**config.mk**
```make
export PLATFORM = ihp-sg13g2
export DESIGN_NAME = irq_receiver
export DESIGN_NICKNAME = d
export VERILOG_FILES = /design/src/rtl/irq_receiver.sv
export SDC_FILE = /design/constraint.sdc
export NUM_CORES = 1
export LEC_CHECK = 0
export BUFFER_PORTS_ARGS = -buffer_cell sg13g2_buf_2
export CORE_AREA = 20 20 179 182
export CTS_CLUSTER_SIZE = 6
export DETAILED_ROUTE_END_ITERATION = 8
export DIE_AREA = 0 0 199 202
export HOLD_SLACK_MARGIN = 0.06
export SLEW_MARGIN = 20
export SYNTH_ARGS = -nofsm -noshare
export SYNTH_HDL_FRONTEND = slang
export SYNTH_SLANG_ARGS = --single-unit
export TNS_END_PERCENT = 30
```
**constraint.sdc**
```tcl
create_clock -name iCLOCK -period 2.1 [get_ports iCLOCK]
set_input_delay 0.21 -clock iCLOCK [delete_from_list [all_inputs] [get_ports iCLOCK]]
set_output_delay 0.21 -clock iCLOCK [all_outputs]
set_load 0.05 [all_outputs]
```
**src/rtl/irq_receiver.sv**
```systemverilog
// irq_receiver: core-side IRQ buffer. Accepts interconnect IRQs into a small FIFO,
// coalesces repeats of pending numbers, and offers the oldest entry to the core.
`default_nettype none

module irq_receiver #(
   parameter int P_FIFO_DEPTH   = 4,
   parameter int P_FIFO_DEPTH_N = 2
) (
   input  logic                      iCLOCK,
   input  logic                      iRESET,
   input  logic                      iFLUSH,
   input  logic                      iIRQ_VALID,
   input  logic [5:0]                iIRQ_NUM,
   output logic                      oIRQ_ACK,
   input  logic                      iCORE_IRQ_ENABLE,
   output logic                      oCORE_IRQ_VALID,
   output logic [5:0]                oCORE_IRQ_NUM,
   input  logic                      iCORE_IRQ_ACK,
   output logic [P_FIFO_DEPTH_N:0]   oPENDING_COUNT,
   output logic                      oCOALESCE
);

   localparam logic [P_FIFO_DEPTH_N:0] c_full_count = (P_FIFO_DEPTH_N+1)'(P_FIFO_DEPTH);
   localparam logic [P_FIFO_DEPTH_N:0] c_ptr_one    = (P_FIFO_DEPTH_N+1)'(1);

   // Pointers carry one extra bit so that full and empty are distinguishable.
   logic [P_FIFO_DEPTH_N:0]   wr_ptr_q, wr_ptr_d;
   logic [P_FIFO_DEPTH_N:0]   rd_ptr_q, rd_ptr_d;
   logic [63:0]               bitmap_q, bitmap_d;
   logic                      b_ack_q, b_ack_d;
   logic                      coal_q, coal_d;
   logic [5:0]                mem_q [P_FIFO_DEPTH];

   logic [P_FIFO_DEPTH_N:0]   w_count;
   logic                      w_nonempty;
   logic [5:0]                w_head;
   logic                      w_pop;
   logic                      w_accept;
   logic                      w_coalesce;
   logic                      w_push;

   assign w_count    = wr_ptr_q - rd_ptr_q;
   assign w_nonempty = (w_count != '0);
   assign w_head     = mem_q[rd_ptr_q[P_FIFO_DEPTH_N-1:0]];

   assign w_pop      = iCORE_IRQ_ENABLE && w_nonempty && iCORE_IRQ_ACK;
   assign w_accept   = iIRQ_VALID && !b_ack_q && (w_count != c_full_count);
   // A pending copy that leaves the FIFO this cycle cannot absorb the new request.
   assign w_coalesce = w_accept && bitmap_q[iIRQ_NUM] && !(w_pop && (w_head == iIRQ_NUM));
   assign w_push     = w_accept && !w_coalesce;

   always_comb begin
      wr_ptr_d = wr_ptr_q;
      rd_ptr_d = rd_ptr_q;
      bitmap_d = bitmap_q;
      b_ack_d  = 1'b0;
      coal_d   = 1'b0;
      if (iFLUSH) begin
         wr_ptr_d = '0;
         rd_ptr_d = '0;
         bitmap_d = '0;
      end else begin
         if (w_pop) begin
            rd_ptr_d         = rd_ptr_q + c_ptr_one;
            bitmap_d[w_head] = 1'b0;
         end
         if (w_accept) begin
            b_ack_d = 1'b1;
            coal_d  = w_coalesce;
         end
         // Set after the pop clear so a same-number re-push stays marked pending.
         if (w_push) begin
            wr_ptr_d           = wr_ptr_q + c_ptr_one;
            bitmap_d[iIRQ_NUM] = 1'b1;
         end
      end
   end

   always_ff @(posedge iCLOCK or posedge iRESET) begin
      if (iRESET) begin
         wr_ptr_q <= '0;
         rd_ptr_q <= '0;
         bitmap_q <= '0;
         b_ack_q  <= 1'b0;
         coal_q   <= 1'b0;
      end else begin
         wr_ptr_q <= wr_ptr_d;
         rd_ptr_q <= rd_ptr_d;
         bitmap_q <= bitmap_d;
         b_ack_q  <= b_ack_d;
         coal_q   <= coal_d;
      end
   end

   always_ff @(posedge iCLOCK) begin
      if (w_push && !iFLUSH) begin
         mem_q[wr_ptr_q[P_FIFO_DEPTH_N-1:0]] <= iIRQ_NUM;
      end
   end

   assign oIRQ_ACK        = b_ack_q;
   assign oCOALESCE       = coal_q;
   assign oPENDING_COUNT  = w_count;
   assign oCORE_IRQ_VALID = iCORE_IRQ_ENABLE && w_nonempty;
   assign oCORE_IRQ_NUM   = w_nonempty ? w_head : 6'd0;

endmodule

`default_nettype wire

```
==> flow_results.org, run 1 <==
** Run status
- Result of the run :: finished, violations left
- The checks that failed: fanout limit.

** Die
- The die is 199 µm wide.
- For this configuration, the core starts out at a cell density of 0.395.
- Chip height :: 202 µm
- Row generation in the floorplan step produced 42 rows.
- Core area :: 25100 µm²
- Pin placement for this block handled 24 I/O pins.
- During tapcell insertion the tool placed 0 well taps.
- The die covers 40200 µm².

** Setup path
- STA classifies the critical path startpoint as a register.
- Data on the critical path arrives at its endpoint at 2.12 ns.
- Worst Path Required :: 2.28 ns
- Startpoint of the most critical register-to-register path :: rd_ptr_q[0]
- The worst setup path is captured at a register.
- Counting cells, the worst reg-to-reg path comes to 10.
- For this design, the slowest cell found on the critical path is mux4_1.
- CP max stage delay :: 0.32 ns
- Setup slack of the worst register-to-register path :: 0.16 ns
- Endpoint of the most critical register-to-register path :: mem_q[3][3]
- Worst-path maximum fanout :: 8
- Chain of cells forming the critical path :: buf_4 -> mux4_1 -> xnor2_1 -> nand4_1 -> nor4_2 -> a21o_2 -> buf_1 -> nand4_1 -> buf_1 -> mux2_1
- The critical path in this run is classified as reg2reg.

** Clock network
- In this run, CTS created clock tree buffers numbering 17.
- The clock tree synthesis step divided the H-tree into 4 levels.
- The number of hold buffers added after CTS was 0.
- The clock passes through at most 2 buffers.
- CTS placed an instance of buf_8 at the clock tree root.
- Clock network latency to the later pin of the worst-skew pair :: 0.30 ns
- TritonCTS built the clock tree.
- Clock-pin slew was measured on the worst setup and hold paths at 0.03 ns.
- Clock net sink count :: 96

** Logic synthesis
- Counting every instance in the synthesized netlist gives 557.
- Avg Cell Area, Syn :: 17.8 µm²
- The share of the Yosys chip area taken by registers is 0.473.
- Register bit count reported by yosys :: 96
- Yosys Warn Count :: 1
- The netlist uses 34 different library cells.
- Area of the mapped netlist :: 9940 µm²

** Timing
- Clock skew after layout :: 0.00697 ns
- Achievable frequency :: 0.515 GHz
- Slew of the pin with the lowest slew margin :: 0.646 ns
- Minimum clock period :: 1.94 ns
- Setup violations remaining at the end of the flow were counted as 0.
- Pins over their fanout limit :: 1
- Setup repair after global routing left no endpoint under its margin.
- Once routing completed, OpenROAD measured the worst setup slack at 0.158 ns.
- Relative slew slack :: 0.743
- Final slew viol count :: 0
- Of the available clock period, the critical path in the final layout requires 0.925.
- The number of hold-slack violations in the final timing report is 0.

** GRT
- GRT Util Overall :: 0.0706
- Global-route wire length before repair :: 32400 µm
- Antenna violations before repair :: 0
- Via count of the first global-routing pass :: 4569
- Entering global routing, the biggest net connects 17 pins.
- Overall overflow remaining after global route :: 0

** Finish
- Antenna fix cells :: 0
- Number of standard cells in the layout, taps in and fillers out :: 642
- Of the cells placed in the final design, the portion with a size suffix greater than 1 is 0.0950.
- Fill cells in the final layout number 1488.
- In the final design database the tool counted 656 nets.
- Syn-to-layout area delta :: 10.4%
- Once layout is complete, the utilization of the core stands at 0.436.

** Power and ir drop
- Total chip power :: 4940 µW
- IR drop worst, VDD :: 0.00463 V
- Summed over all cells, the static leakage comes to 0.951 µW.
- Dividing total power by cell area gives a power density of 450 nW/µm².

** Drt
- After detailed routing, the number of remaining DRC violations is 0.
- Post-DR wirelength/cell :: 33.0 µm
- For this block, the routed nets add up to 21200 µm of wire.
- Number of antenna-violating nets in the routed design :: 0
- Detail-routed via count per cell :: 7.01
- DRC marker count from the first detailed-route iteration :: 291
- 1st-pass router iterations :: 4
- Routed vias :: 4499

** Place
- In this run, placement finished with an instance count of 616.
- Prior to clock tree synthesis, the placed netlist has a worst setup slack of -0.0654 ns.
- Buffers placed on the I/O ports in this run total 23.
- Post-detailed-placement half-perimeter wirelength :: 14900 µm
- Final GP Congestion :: 0.493

** Worst hold path
- Min-Delay Endpoint :: wr_ptr_q[2]
- HP Start :: iFLUSH
- Cell depth of the worst hold path :: 2
- The worst hold path belongs to the class in2reg.

** Run
- The tool flagged a number of max-cap violations equal to 0.
per-layer routing:
layer	track usage	share of wire	vias up	routed length (µm)
Metal3	0.121	0.47	147	9930
Metal4	0.00120	0.039	2	821
Metal2	0.165	0.49	2169	10400
Metal5	0	0.0022	-	46
Metal1	-	-	2181	-
critical path, delay by kind of cell, from the launching register on:
kind	cells	cell delay (ns)
simple gates	3	0.42
xor+xnor	1	0.13
flops	1	0.17
compound gates	1	0.15
buf+inv	3	0.46
mux	2	0.49
Yosys cell counts:
cell type,count,share of area
nand3_1,11,0.010
inv_1,6,0.0033
nand2b_1,4,0.0037
a21oi_2,1,0.0015
dfrbpq_1,96,0.47
a21oi_1,8,0.0073
a21o_1,2,0.0026
buf_1,29,0.021
a221oi_1,2,0.0029
nor4_2,3,0.0066
nor2_1,15,0.011
nand2_1,23,0.017
buf_16,2,0.0091
or2_1,2,0.0018
mux4_1,14,0.054
a22oi_1,5,0.0055
xor2_1,7,0.010
or4_1,1,0.0015
buf_4,12,0.018
mux2_1,38,0.069
nor2b_1,74,0.068
and2_1,17,0.016
inv_4,1,0.0011
nor3_1,1,0.00091
o21ai_1,135,0.12
xnor2_1,7,0.010
nand4_1,16,0.018
inv_2,1,0.00073
buf_2,9,0.0082
nand2b_2,1,0.0015
or3_1,2,0.0026
buf_8,7,0.017
nand3b_1,4,0.0051
tiehi,1,0.00073
cell usage in the layout, fill, tap and decap left out, types with 11 or more instances in the layout:
master	n
buf_2	32
dfrbpq_1	95
buf_16	16
nand2_1	23
nor2b_1	74
nand4_1	16
mux4_1	14
nor2_1	15
buf_1	69
nand3_1	11
tiehi	24
o21ai_1	135
mux2_1	38
and2_1	17
how the worst max path moves through the flow:
stage,start,endpoint,depth (start not counted)
global route,rd_ptr_q[0],bitmap_q[21],9
floorplan,wr_ptr_q[0],bitmap_q[23],12
CTS,rd_ptr_q[0],bitmap_q[32],10
global placement,iIRQ_NUM[0],bitmap_q[36],11
detailed placement,iIRQ_NUM[0],bitmap_q[32],13
finish,rd_ptr_q[0],mem_q[3][3],10
cell type report:
type,count,area (µm²),share of cell area
clock buffers,17,749,0.0683
inverters,8,50.8,0.00463
multi-input cells,393,4460,0.406
flip-flops and latches,96,4700,0.429
tie cells,24,174,0.0159
repair buffers,104,835,0.0761
per-stage QoR:
| stage | TNS (ns) | hold slack (ns) | area (µm²) |
|---|---|---|---|
| floorplan | 0 | 0.298 | 10100 |
| global placement | 0 | 0.309 | 10100 |
| detailed placement | -0.913 | 0.311 | 10100 |
| CTS | 0 | 0.0803 | 10900 |
| global route | 0 | 0.0905 | 11000 |
| finish | 0 | 0.108 | 11000 |
state kept, by name, indices dropped and copies added, names as in the netlist:
signal     count
bitmap_q      64
mem_q         24
oCOALESCE      1
oIRQ_ACK       1
rd_ptr_q       3
wr_ptr_q       3
logic make-up (layout without fill, tap and decap cells):
kind of cell    Yosys count  in the layout  synth area share
compound gates          153            153             0.143
xor+xnor                 14             14            0.0204
buf+inv                  67            129            0.0778
flops                    96             96             0.473
mux                      52             52             0.123
other cells               1             24          0.000730
simple gates            174            174             0.162
power breakdown:
group,switching [µW],internal [µW]
combinational,358,217
clock,552,1140
sequential,41.2,2630
total,951,3990
timing repair:
| item | CTS | global route |
|---|---|---|
| setup endpoints to repair | 0 | 55 |
| gates resized for setup | 0 | 4 |
| setup buffers | 0 | 9 |
Power figures use the tool's default switching activity.
==> run 2: changes to the inputs <==
Settings changed: CORE_AREA 20 20 179 182 to 18 18 177 180, CTS_BUF_LIST set to sg13g2_buf_8, DIE_AREA 0 0 199 202 to 0 0 195 198.
==> run 2 against run 1 <==
Against the previous run:
- the flow still finishes with violations (fanout limit)
- cell count decreased by 1.1%
- first-iteration DRC count increased by 2.7%
- non-clock buffer count decreased by 7
- critical path type unchanged
- largest cell class unchanged
==> flow_results.org, run 2 (synthesis gave the netlist of run 1 again) <==
** Run status
- Result of the run :: finished, violations left
- Failing checks :: fanout limit

** Timing
- Relative slew slack :: 0.770
- Of the available clock period, the critical path in the final layout requires 0.917.
- WHS :: 0.167 ns
- Minimum clock period :: 1.93 ns
- Setup Viol. Count Final :: 0
- Slew of the pin with the lowest slew margin :: 0.577 ns
- Achievable frequency :: 0.519 GHz
- The number of max-fanout violations in the final report was 1.
- Final slew viol count :: 0
- Number of hold-slack violations in the final timing report :: 0
- Clock skew after layout :: 0.00493 ns

** Setup path
- Critical path data arrival time :: 2.01 ns
- STA classifies the critical path startpoint as a register.
- The worst register-to-register path has a depth of 10.
- Chain of cells forming the critical path :: buf_1 -> mux4_1 -> xnor2_1 -> nand4_1 -> nor4_2 -> a21o_1 -> buf_2 -> nand4_1 -> buf_1 -> o21ai_1
- The slowest stage of the critical path belongs to the cell dfrbpq_2.
- Setup slack of the worst register-to-register path :: 0.17 ns
- On the worst path, the slowest cell contributes a delay of 0.29 ns.
- STA classifies the critical path endpoint as a register.
- At the worst endpoint, the required time is 2.19 ns.
- Startpoint of the most critical register-to-register path :: rd_ptr_q[0]
- By startpoint and endpoint, the worst setup path is classified as reg2reg.
- In this run the critical register-to-register path is captured at bitmap_q[33].
- Worst-path maximum fanout :: 8

** Place
- Summed over all nets, the half-perimeter wirelength after detailed placement is 14900 µm.
- Number of cells after detailed placement :: 613
- The congestion estimate from routability-driven global placement came to 0.489.
- Area after DPL :: 10200 µm²
- Port Buffers :: 23

** Drt
- The first detailed-routing pass ran for 4 iterations.
- After the first detailed-routing iteration, the DRC count stood at 299.
- Routed length on Metal4 :: 784 µm
- After detailed routing, the wire length on Metal2 is 9750 µm.
- Detail-routed via count per cell :: 6.95
- Detailed routing placed a total of 9790 µm of wire on Metal3.
- Total wire length :: 20300 µm
- After detailed routing, the average wire length per cell comes to 32.0 µm.
- Uppermost layer routed :: Metal5
- Post-route DRC :: 0
- Summing over every cut layer, the via total after detailed routing is 4414.
- Number of antenna-violating nets in the routed design :: 0

** Die
- The die covers 38600 µm².
- The floorplan has 42 rows.
- Pin placement for this block handled 24 I/O pins.
- In this run the horizontal extent of the chip is 195 µm.
- The design received a total of 0 well taps at floorplan.
- For this configuration, the core starts out at a cell density of 0.395.
- Measured along the y axis, the die boundary spans 198 µm.
- The floorplan step defined a core boundary enclosing 25100 µm².

** GRT
- The first global-routing pass estimated 31700 µm of wire.
- Antenna violations before repair :: 0
- Summed over all layers, the global routing overflow is 0.
- In the global route stage, overall resource usage came out at 0.0719.
- Entering global routing, the biggest net connects 17 pins.
- Via count of the first global-routing pass :: 4464

** Finish
- Finished layout cell area :: 10600 µm²
- The count of cells in the finished layout, fillers not included, comes to 635.
- Ratio of cells with drive above 1 in the final layout :: 0.0913
- Syn-to-layout area delta :: 6.64%
- Register containing the most flip-flops in the final layout :: bitmap_q
- Antenna fix cells :: 0
- Leaving out fill and tap cells, the most frequent cell in the layout is o21ai_1.
- Most frequent cells in the layout :: o21ai_1, dfrbpq_1, nor2b_1
- Total Nets Final :: 649
- Max FFs per register :: 64

** Power and ir drop
- The completed layout was analyzed and its total power is 4270 µW.
- For this design the static power due to leakage is 0.960 µW.
- IR analysis of the VDD net gives a maximum drop of 0.00390 V.
- Of the total power, combinational logic draws 0.131.
- The internal power of the cells totals 3430 µW.
- The share of total power dissipated in the clock network is 0.244.
- The share of total power dissipated in sequential elements is 0.625.
- In this run the power spent charging and discharging nets is 839 µW.
- Switching share of power :: 0.196
- Power spread over the standard cell area amounts to 403 nW/µm².

** Worst hold path
- The worst hold path begins at iFLUSH.
- The path with the worst hold slack has its endpoint at wr_ptr_q[0].
- Cell depth of the worst hold path :: 2
- The min-delay analysis places its worst path in the category in2reg.

** Clock network
- Clock transition at the register clock pins on the worst setup and hold paths after CTS :: 0.03 ns
- TritonCTS clock tree :: built
- Maximum level of the CTS H-tree :: 4
- Clock network latency to the later pin of the worst-skew pair :: 0.23 ns
- Hold-fix buffers at CTS :: 0
- The tree built by TritonCTS fans out to 96 sinks.
- CTS Buf Count :: 17
- Clk Tree Root Cell :: buf_8
- Max Buffers Root-to-Sink :: 2

** Run
- Max Cap Viol :: 0
-- run 2: area by class of cell --
| cell class | count | area [µm²] |
|---|---|---|
| clock buffers | 17 | 401 |
| tie cells | 24 | 174 |
| inverters | 8 | 50.8 |
| repair buffers | 97 | 811 |
| multi-input cells | 393 | 4460 |
| flip-flops and latches | 96 | 4710 |
| fillers | 1527 | 14500 |
-- run 2: through the flow --
stage	setup TNS [ns]	utilization	worst slack, ns
6_report	0	0.422	0.174
5_1_grt	-0.00179	0.422	-0.00179
4_1_cts	0	0.420	0.105
3_5_place_dp	0	0.404	0.00713
3_3_place_gp	0	0.404	0.0420
2_1_floorplan	0	-	0.207
-- run 2: critical path, delay by kind of cell, from the launching register on --
| family | cells | cell delay (ns) |
|---|---|---|
| mux | 1 | 0.25 |
| xor+xnor | 1 | 0.08 |
| buf+inv | 3 | 0.45 |
| flops | 1 | 0.29 |
| compound gates | 2 | 0.31 |
| simple gates | 3 | 0.40 |
-- run 2: per-layer routing --
| metal | track usage | vias up |
|---|---|---|
| Metal5 | 0 | - |
| Metal4 | 0.00197 | 2 |
| Metal3 | 0.120 | 135 |
| Metal2 | 0.171 | 2115 |
| Metal1 | - | 2162 |
-- run 2: what timing repair did --
action / 4_1_cts / 5_1_grt
setup buffers: 0 / 5
resized for setup: 1 / 1
pin swaps: 0 / 1
endpoints found under the setup margin: 2 / 58
-- run 2: power groups by stage --
stage / sequential (µW) / combinational (µW) / clock, µW
final: 2670 / 561 / 1040
after global placement: 2690 / 543 / 0
after CTS: 2670 / 553 / 1060
after global routing: 2680 / 610 / 1120
after floorplan: 2680 / 450 / 0
after detailed placement: 2700 / 550 / 0
-- run 2: worst max path at each step --
stage,from,to,slack [ns],depth (start not counted)
CTS,rd_ptr_q[1],bitmap_q[48],0.11,10
floorplan,wr_ptr_q[0],bitmap_q[23],0.21,12
global route,rd_ptr_q[0],bitmap_q[48],-0.002,10
finish,rd_ptr_q[0],bitmap_q[33],0.17,10
global placement,rd_ptr_q[0],bitmap_q[51],0.04,9
detailed placement,rd_ptr_q[0],bitmap_q[56],0.007,9
==> run 3: changes to the inputs <==
--- a/config.mk
+++ b/config.mk
@@ -6,5 +6,4 @@
 export NUM_CORES = 1
 export LEC_CHECK = 0
-export BUFFER_PORTS_ARGS = -buffer_cell sg13g2_buf_2
 export CORE_AREA = 18 18 177 180
 export CTS_BUF_LIST = sg13g2_buf_8
@@ -12,6 +11,7 @@
 export DETAILED_ROUTE_END_ITERATION = 8
 export DIE_AREA = 0 0 195 198
+export DONT_BUFFER_PORTS = 1
 export HOLD_SLACK_MARGIN = 0.06
-export SLEW_MARGIN = 20
+export SLEW_MARGIN = 15
 export SYNTH_ARGS = -nofsm -noshare
 export SYNTH_HDL_FRONTEND = slang
==> constraint.sdc (replaced) <==
create_clock -name iCLOCK -period 2.1 [get_ports iCLOCK]
set_input_delay 0.525 -clock iCLOCK [delete_from_list [all_inputs] [get_ports iCLOCK]]
set_output_delay 0.525 -clock iCLOCK [all_outputs]
set_load 0.05 [all_outputs]
==> run 3 against run 2 <==
Against the previous run:
- the run still ends with fanout limit unresolved
- via count shrank 3.4%
- combinational power shrank 5.9%
- non-clock buffer count shrank 42
- hold slack gained 0.15 ns
- sequential power is essentially flat
- clock skew is essentially flat
- routed wire length grew 0.53%
- die area is the same
- clock power is essentially flat
- first-iteration DRC count shrank 6.7%
- largest power group unchanged
==> flow_results.org, run 3 (synthesis gave the netlist of run 1 again) <==
** Run status
- The run finished, with violations left.
- Failing checks :: fanout limit

** Drt
- Routed length on Metal4 :: 831 µm
- 1st-pass router iterations :: 4
- Metal2 layer wirelength in the final routing :: 9710 µm
- Detail-routed via count per cell :: 7.19
- In the detailed route, the total length drawn on Metal3 is 9750 µm.
- The detail route stage leaves a number of antenna-violating nets equal to 0.
- After the first detailed-routing iteration, the DRC count stood at 279.
- After detailed routing, the average wire length per cell comes to 34.5 µm.
- Post-route DRC :: 0
- Routed vias :: 4265
- The final layout contains routed wiring with a total length of 20400 µm.

** Place
- Post-detailed-placement half-perimeter wirelength :: 13700 µm
- Port Buffers :: 0
- Number of cells after detailed placement :: 574
- The placed instances occupy a cell area of 9970 µm².
- At the end of routability-driven placement, the weighted congestion stood at 0.483.

** Finish
- Number of standard cells in the layout, taps in and fillers out :: 593
- Syn-to-layout area delta :: 4.58%
- Finished layout cell area :: 10400 µm²
- The library cell used most frequently in the layout, excluding fill and tap cells, is o21ai_1.
- The layout has 1510 filler cells.
- Leaving out fill and tap cells, the most frequent cells in the layout are o21ai_1, dfrbpq_1, nor2b_1.
- Of the cells placed in the final design, the portion with a size suffix greater than 1 is 0.0826.
- Once layout is complete, the utilization of the core stands at 0.413.
- Total Nets Final :: 607
- Max FFs per register :: 64
- Register containing the most flip-flops in the final layout :: bitmap_q
- Antenna fix cells :: 0

** GRT
- GRT Util Overall :: 0.0724
- Via count of the first global-routing pass :: 4337
- The first global-routing pass estimated 31400 µm of wire.
- Overall overflow remaining after global route :: 0
- Maximum number of pins on one net before global-route repair :: 72
- Antenna violations before repair :: 0

** Die
- Chip height :: 198 µm
- I/O pin count :: 24
- Number of tap cells added at floorplan :: 0
- Site Rows :: 42
- Core area :: 25100 µm²
- The die covers 38600 µm².
- Measured along the x axis, the die boundary spans 195 µm.
- The initial utilization of the core area, before any placement, comes to 0.395.

** Setup path
- The setup path with the least slack is of type reg2reg.
- Worst-path maximum fanout :: 8
- STA puts the critical path data required time at 2.18 ns.
- Nature of the critical path endpoint :: register
- STA puts the critical path data arrival time at 2.00 ns.
- The worst setup path is launched from a register.

** Timing
- The clock period could shrink to 1.92 ns.
- Achievable frequency :: 0.520 GHz
- Setup repair after global routing left no endpoint under its margin.
- Slew of the pin with the lowest slew margin :: 0.461 ns
- On the final layout, the worst hold slack is 0.318 ns.
- Pins over their fanout limit :: 1
- The count of pins over their slew limit was 0.
- The number of hold-slack violations in the final timing report was 0.
- Setup violations remaining at the end of the flow were counted as 0.
- Ratio of final minimum period to clock period :: 0.916
- Relative slew slack :: 0.816
- The clock arrives with 0.00443 ns of skew.

** Clock network
- Clock-pin slew was measured on the worst setup and hold paths at 0.03 ns.
- CTS Buf Count :: 17
- Counting every sink on the clock net gives 96.
- TritonCTS clock tree :: built
- Clock latency on the worst-skew pair, taken at its later pin, is 0.23 ns.
- Clk Tree Root Cell :: buf_8
- Hold-fix buffers at CTS :: 0
- Maximum level of the CTS H-tree :: 4
- Max Buffers Root-to-Sink :: 2

** Power and ir drop
- Of the total power, the clock network draws 0.244.
- P_leak :: 0.979 µW
- Of the total power, combinational logic draws 0.125.
- Power spread over the standard cell area amounts to 408 nW/µm².
- The internal portion of the total power is 3440 µW.
- Switching share of power :: 0.188
- IR analysis of the VDD net gives a maximum drop of 0.00264 V.
- Of the total power, registers draw 0.631.
- Reported net switching power :: 798 µW

** Worst hold path
- Class of the most critical hold timing path :: reg2reg

** Run
- Max Cap Viol :: 0
run 3: cell count changes in the layout (fill, tap and decap cells not counted):
| cell | before | now |
|---|---|---|
| buf_2 | 28 | 7 |
| buf_4 | 1 | 9 |
| buf_8 | 20 | 25 |
| buf_1 | 65 | 31 |
| dfrbpq_1 | 94 | 95 |
| dfrbpq_2 | 2 | 1 |
run 3: final timing paths:
| kind | start | end | slack, ns | cells after the start |
|---|---|---|---|---|
| worst max register to register | rd_ptr_q[0] | bitmap_q[27] | 0.18 | 9 |
| min in group asynchronous | iRESET | bitmap_q[23] | 0.56 | 1 |
| worst max-delay path | rd_ptr_q[0] | bitmap_q[27] | 0.18 | 9 |
| worst min register to register | mem_q[1][3] | mem_q[1][3] | 0.32 | 1 |
| max in group asynchronous | iRESET | bitmap_q[38] | 1.04 | 3 |
| worst min-delay path | mem_q[1][3] | mem_q[1][3] | 0.32 | 1 |
run 3: worst max-delay path, cell delays in order, from the launching register on:
cell	delay, ns
dfrbpq_2	0.28
mux4_1	0.39
xnor2_1	0.11
nand4_1	0.15
nor4_2	0.18
a21o_1	0.14
buf_2	0.14
nand4_1	0.14
buf_4	0.13
o21ai_1	0.12
run 3: final cells by class:
class | instances | area, µm² | area share
sequential | 96 | 4700 | 0.453
tie | 24 | 174 | 0.0168
clock buffer | 17 | 401 | 0.0386
multi-input combinational | 393 | 4460 | 0.429
timing repair buffer | 55 | 608 | 0.0585
inverter | 8 | 50.8 | 0.00489
run 3: stage by stage:
stage	power (µW)	setup slack, ns	TNS [ns]
after floorplan	3130	0.113	0
after global placement	3210	-0.0285	-0.176
after detailed placement	3220	-0.0193	-0.104
after CTS	4250	0.0628	0
after global routing	4380	0.00265	0
final	4240	0.175	0
run 3: routing by layer:
| layer | up-vias | GRT usage | share of wire |
|---|---|---|---|
| Metal1 | 2078 | - | - |
| Metal2 | 2045 | 0.174 | 0.48 |
| Metal3 | 134 | 0.122 | 0.48 |
| Metal4 | 8 | 0 | 0.041 |
| Metal5 | - | 0 | 0.0076 |
run 3: repair_timing:
action	4_1_cts	5_1_grt
resized for setup	0	1
endpoints found under the setup margin	0	77
endpoints found under the hold margin	0	0
setup buffers	0	2
run 3: power groups by stage:
stage / sequential [µW] / combinational (µW) / clock, µW
global placement: 2690 / 513 / 0
floorplan: 2680 / 450 / 0
finish: 2670 / 528 / 1040
global route: 2680 / 569 / 1130
detailed placement: 2700 / 524 / 0
CTS: 2670 / 526 / 1060
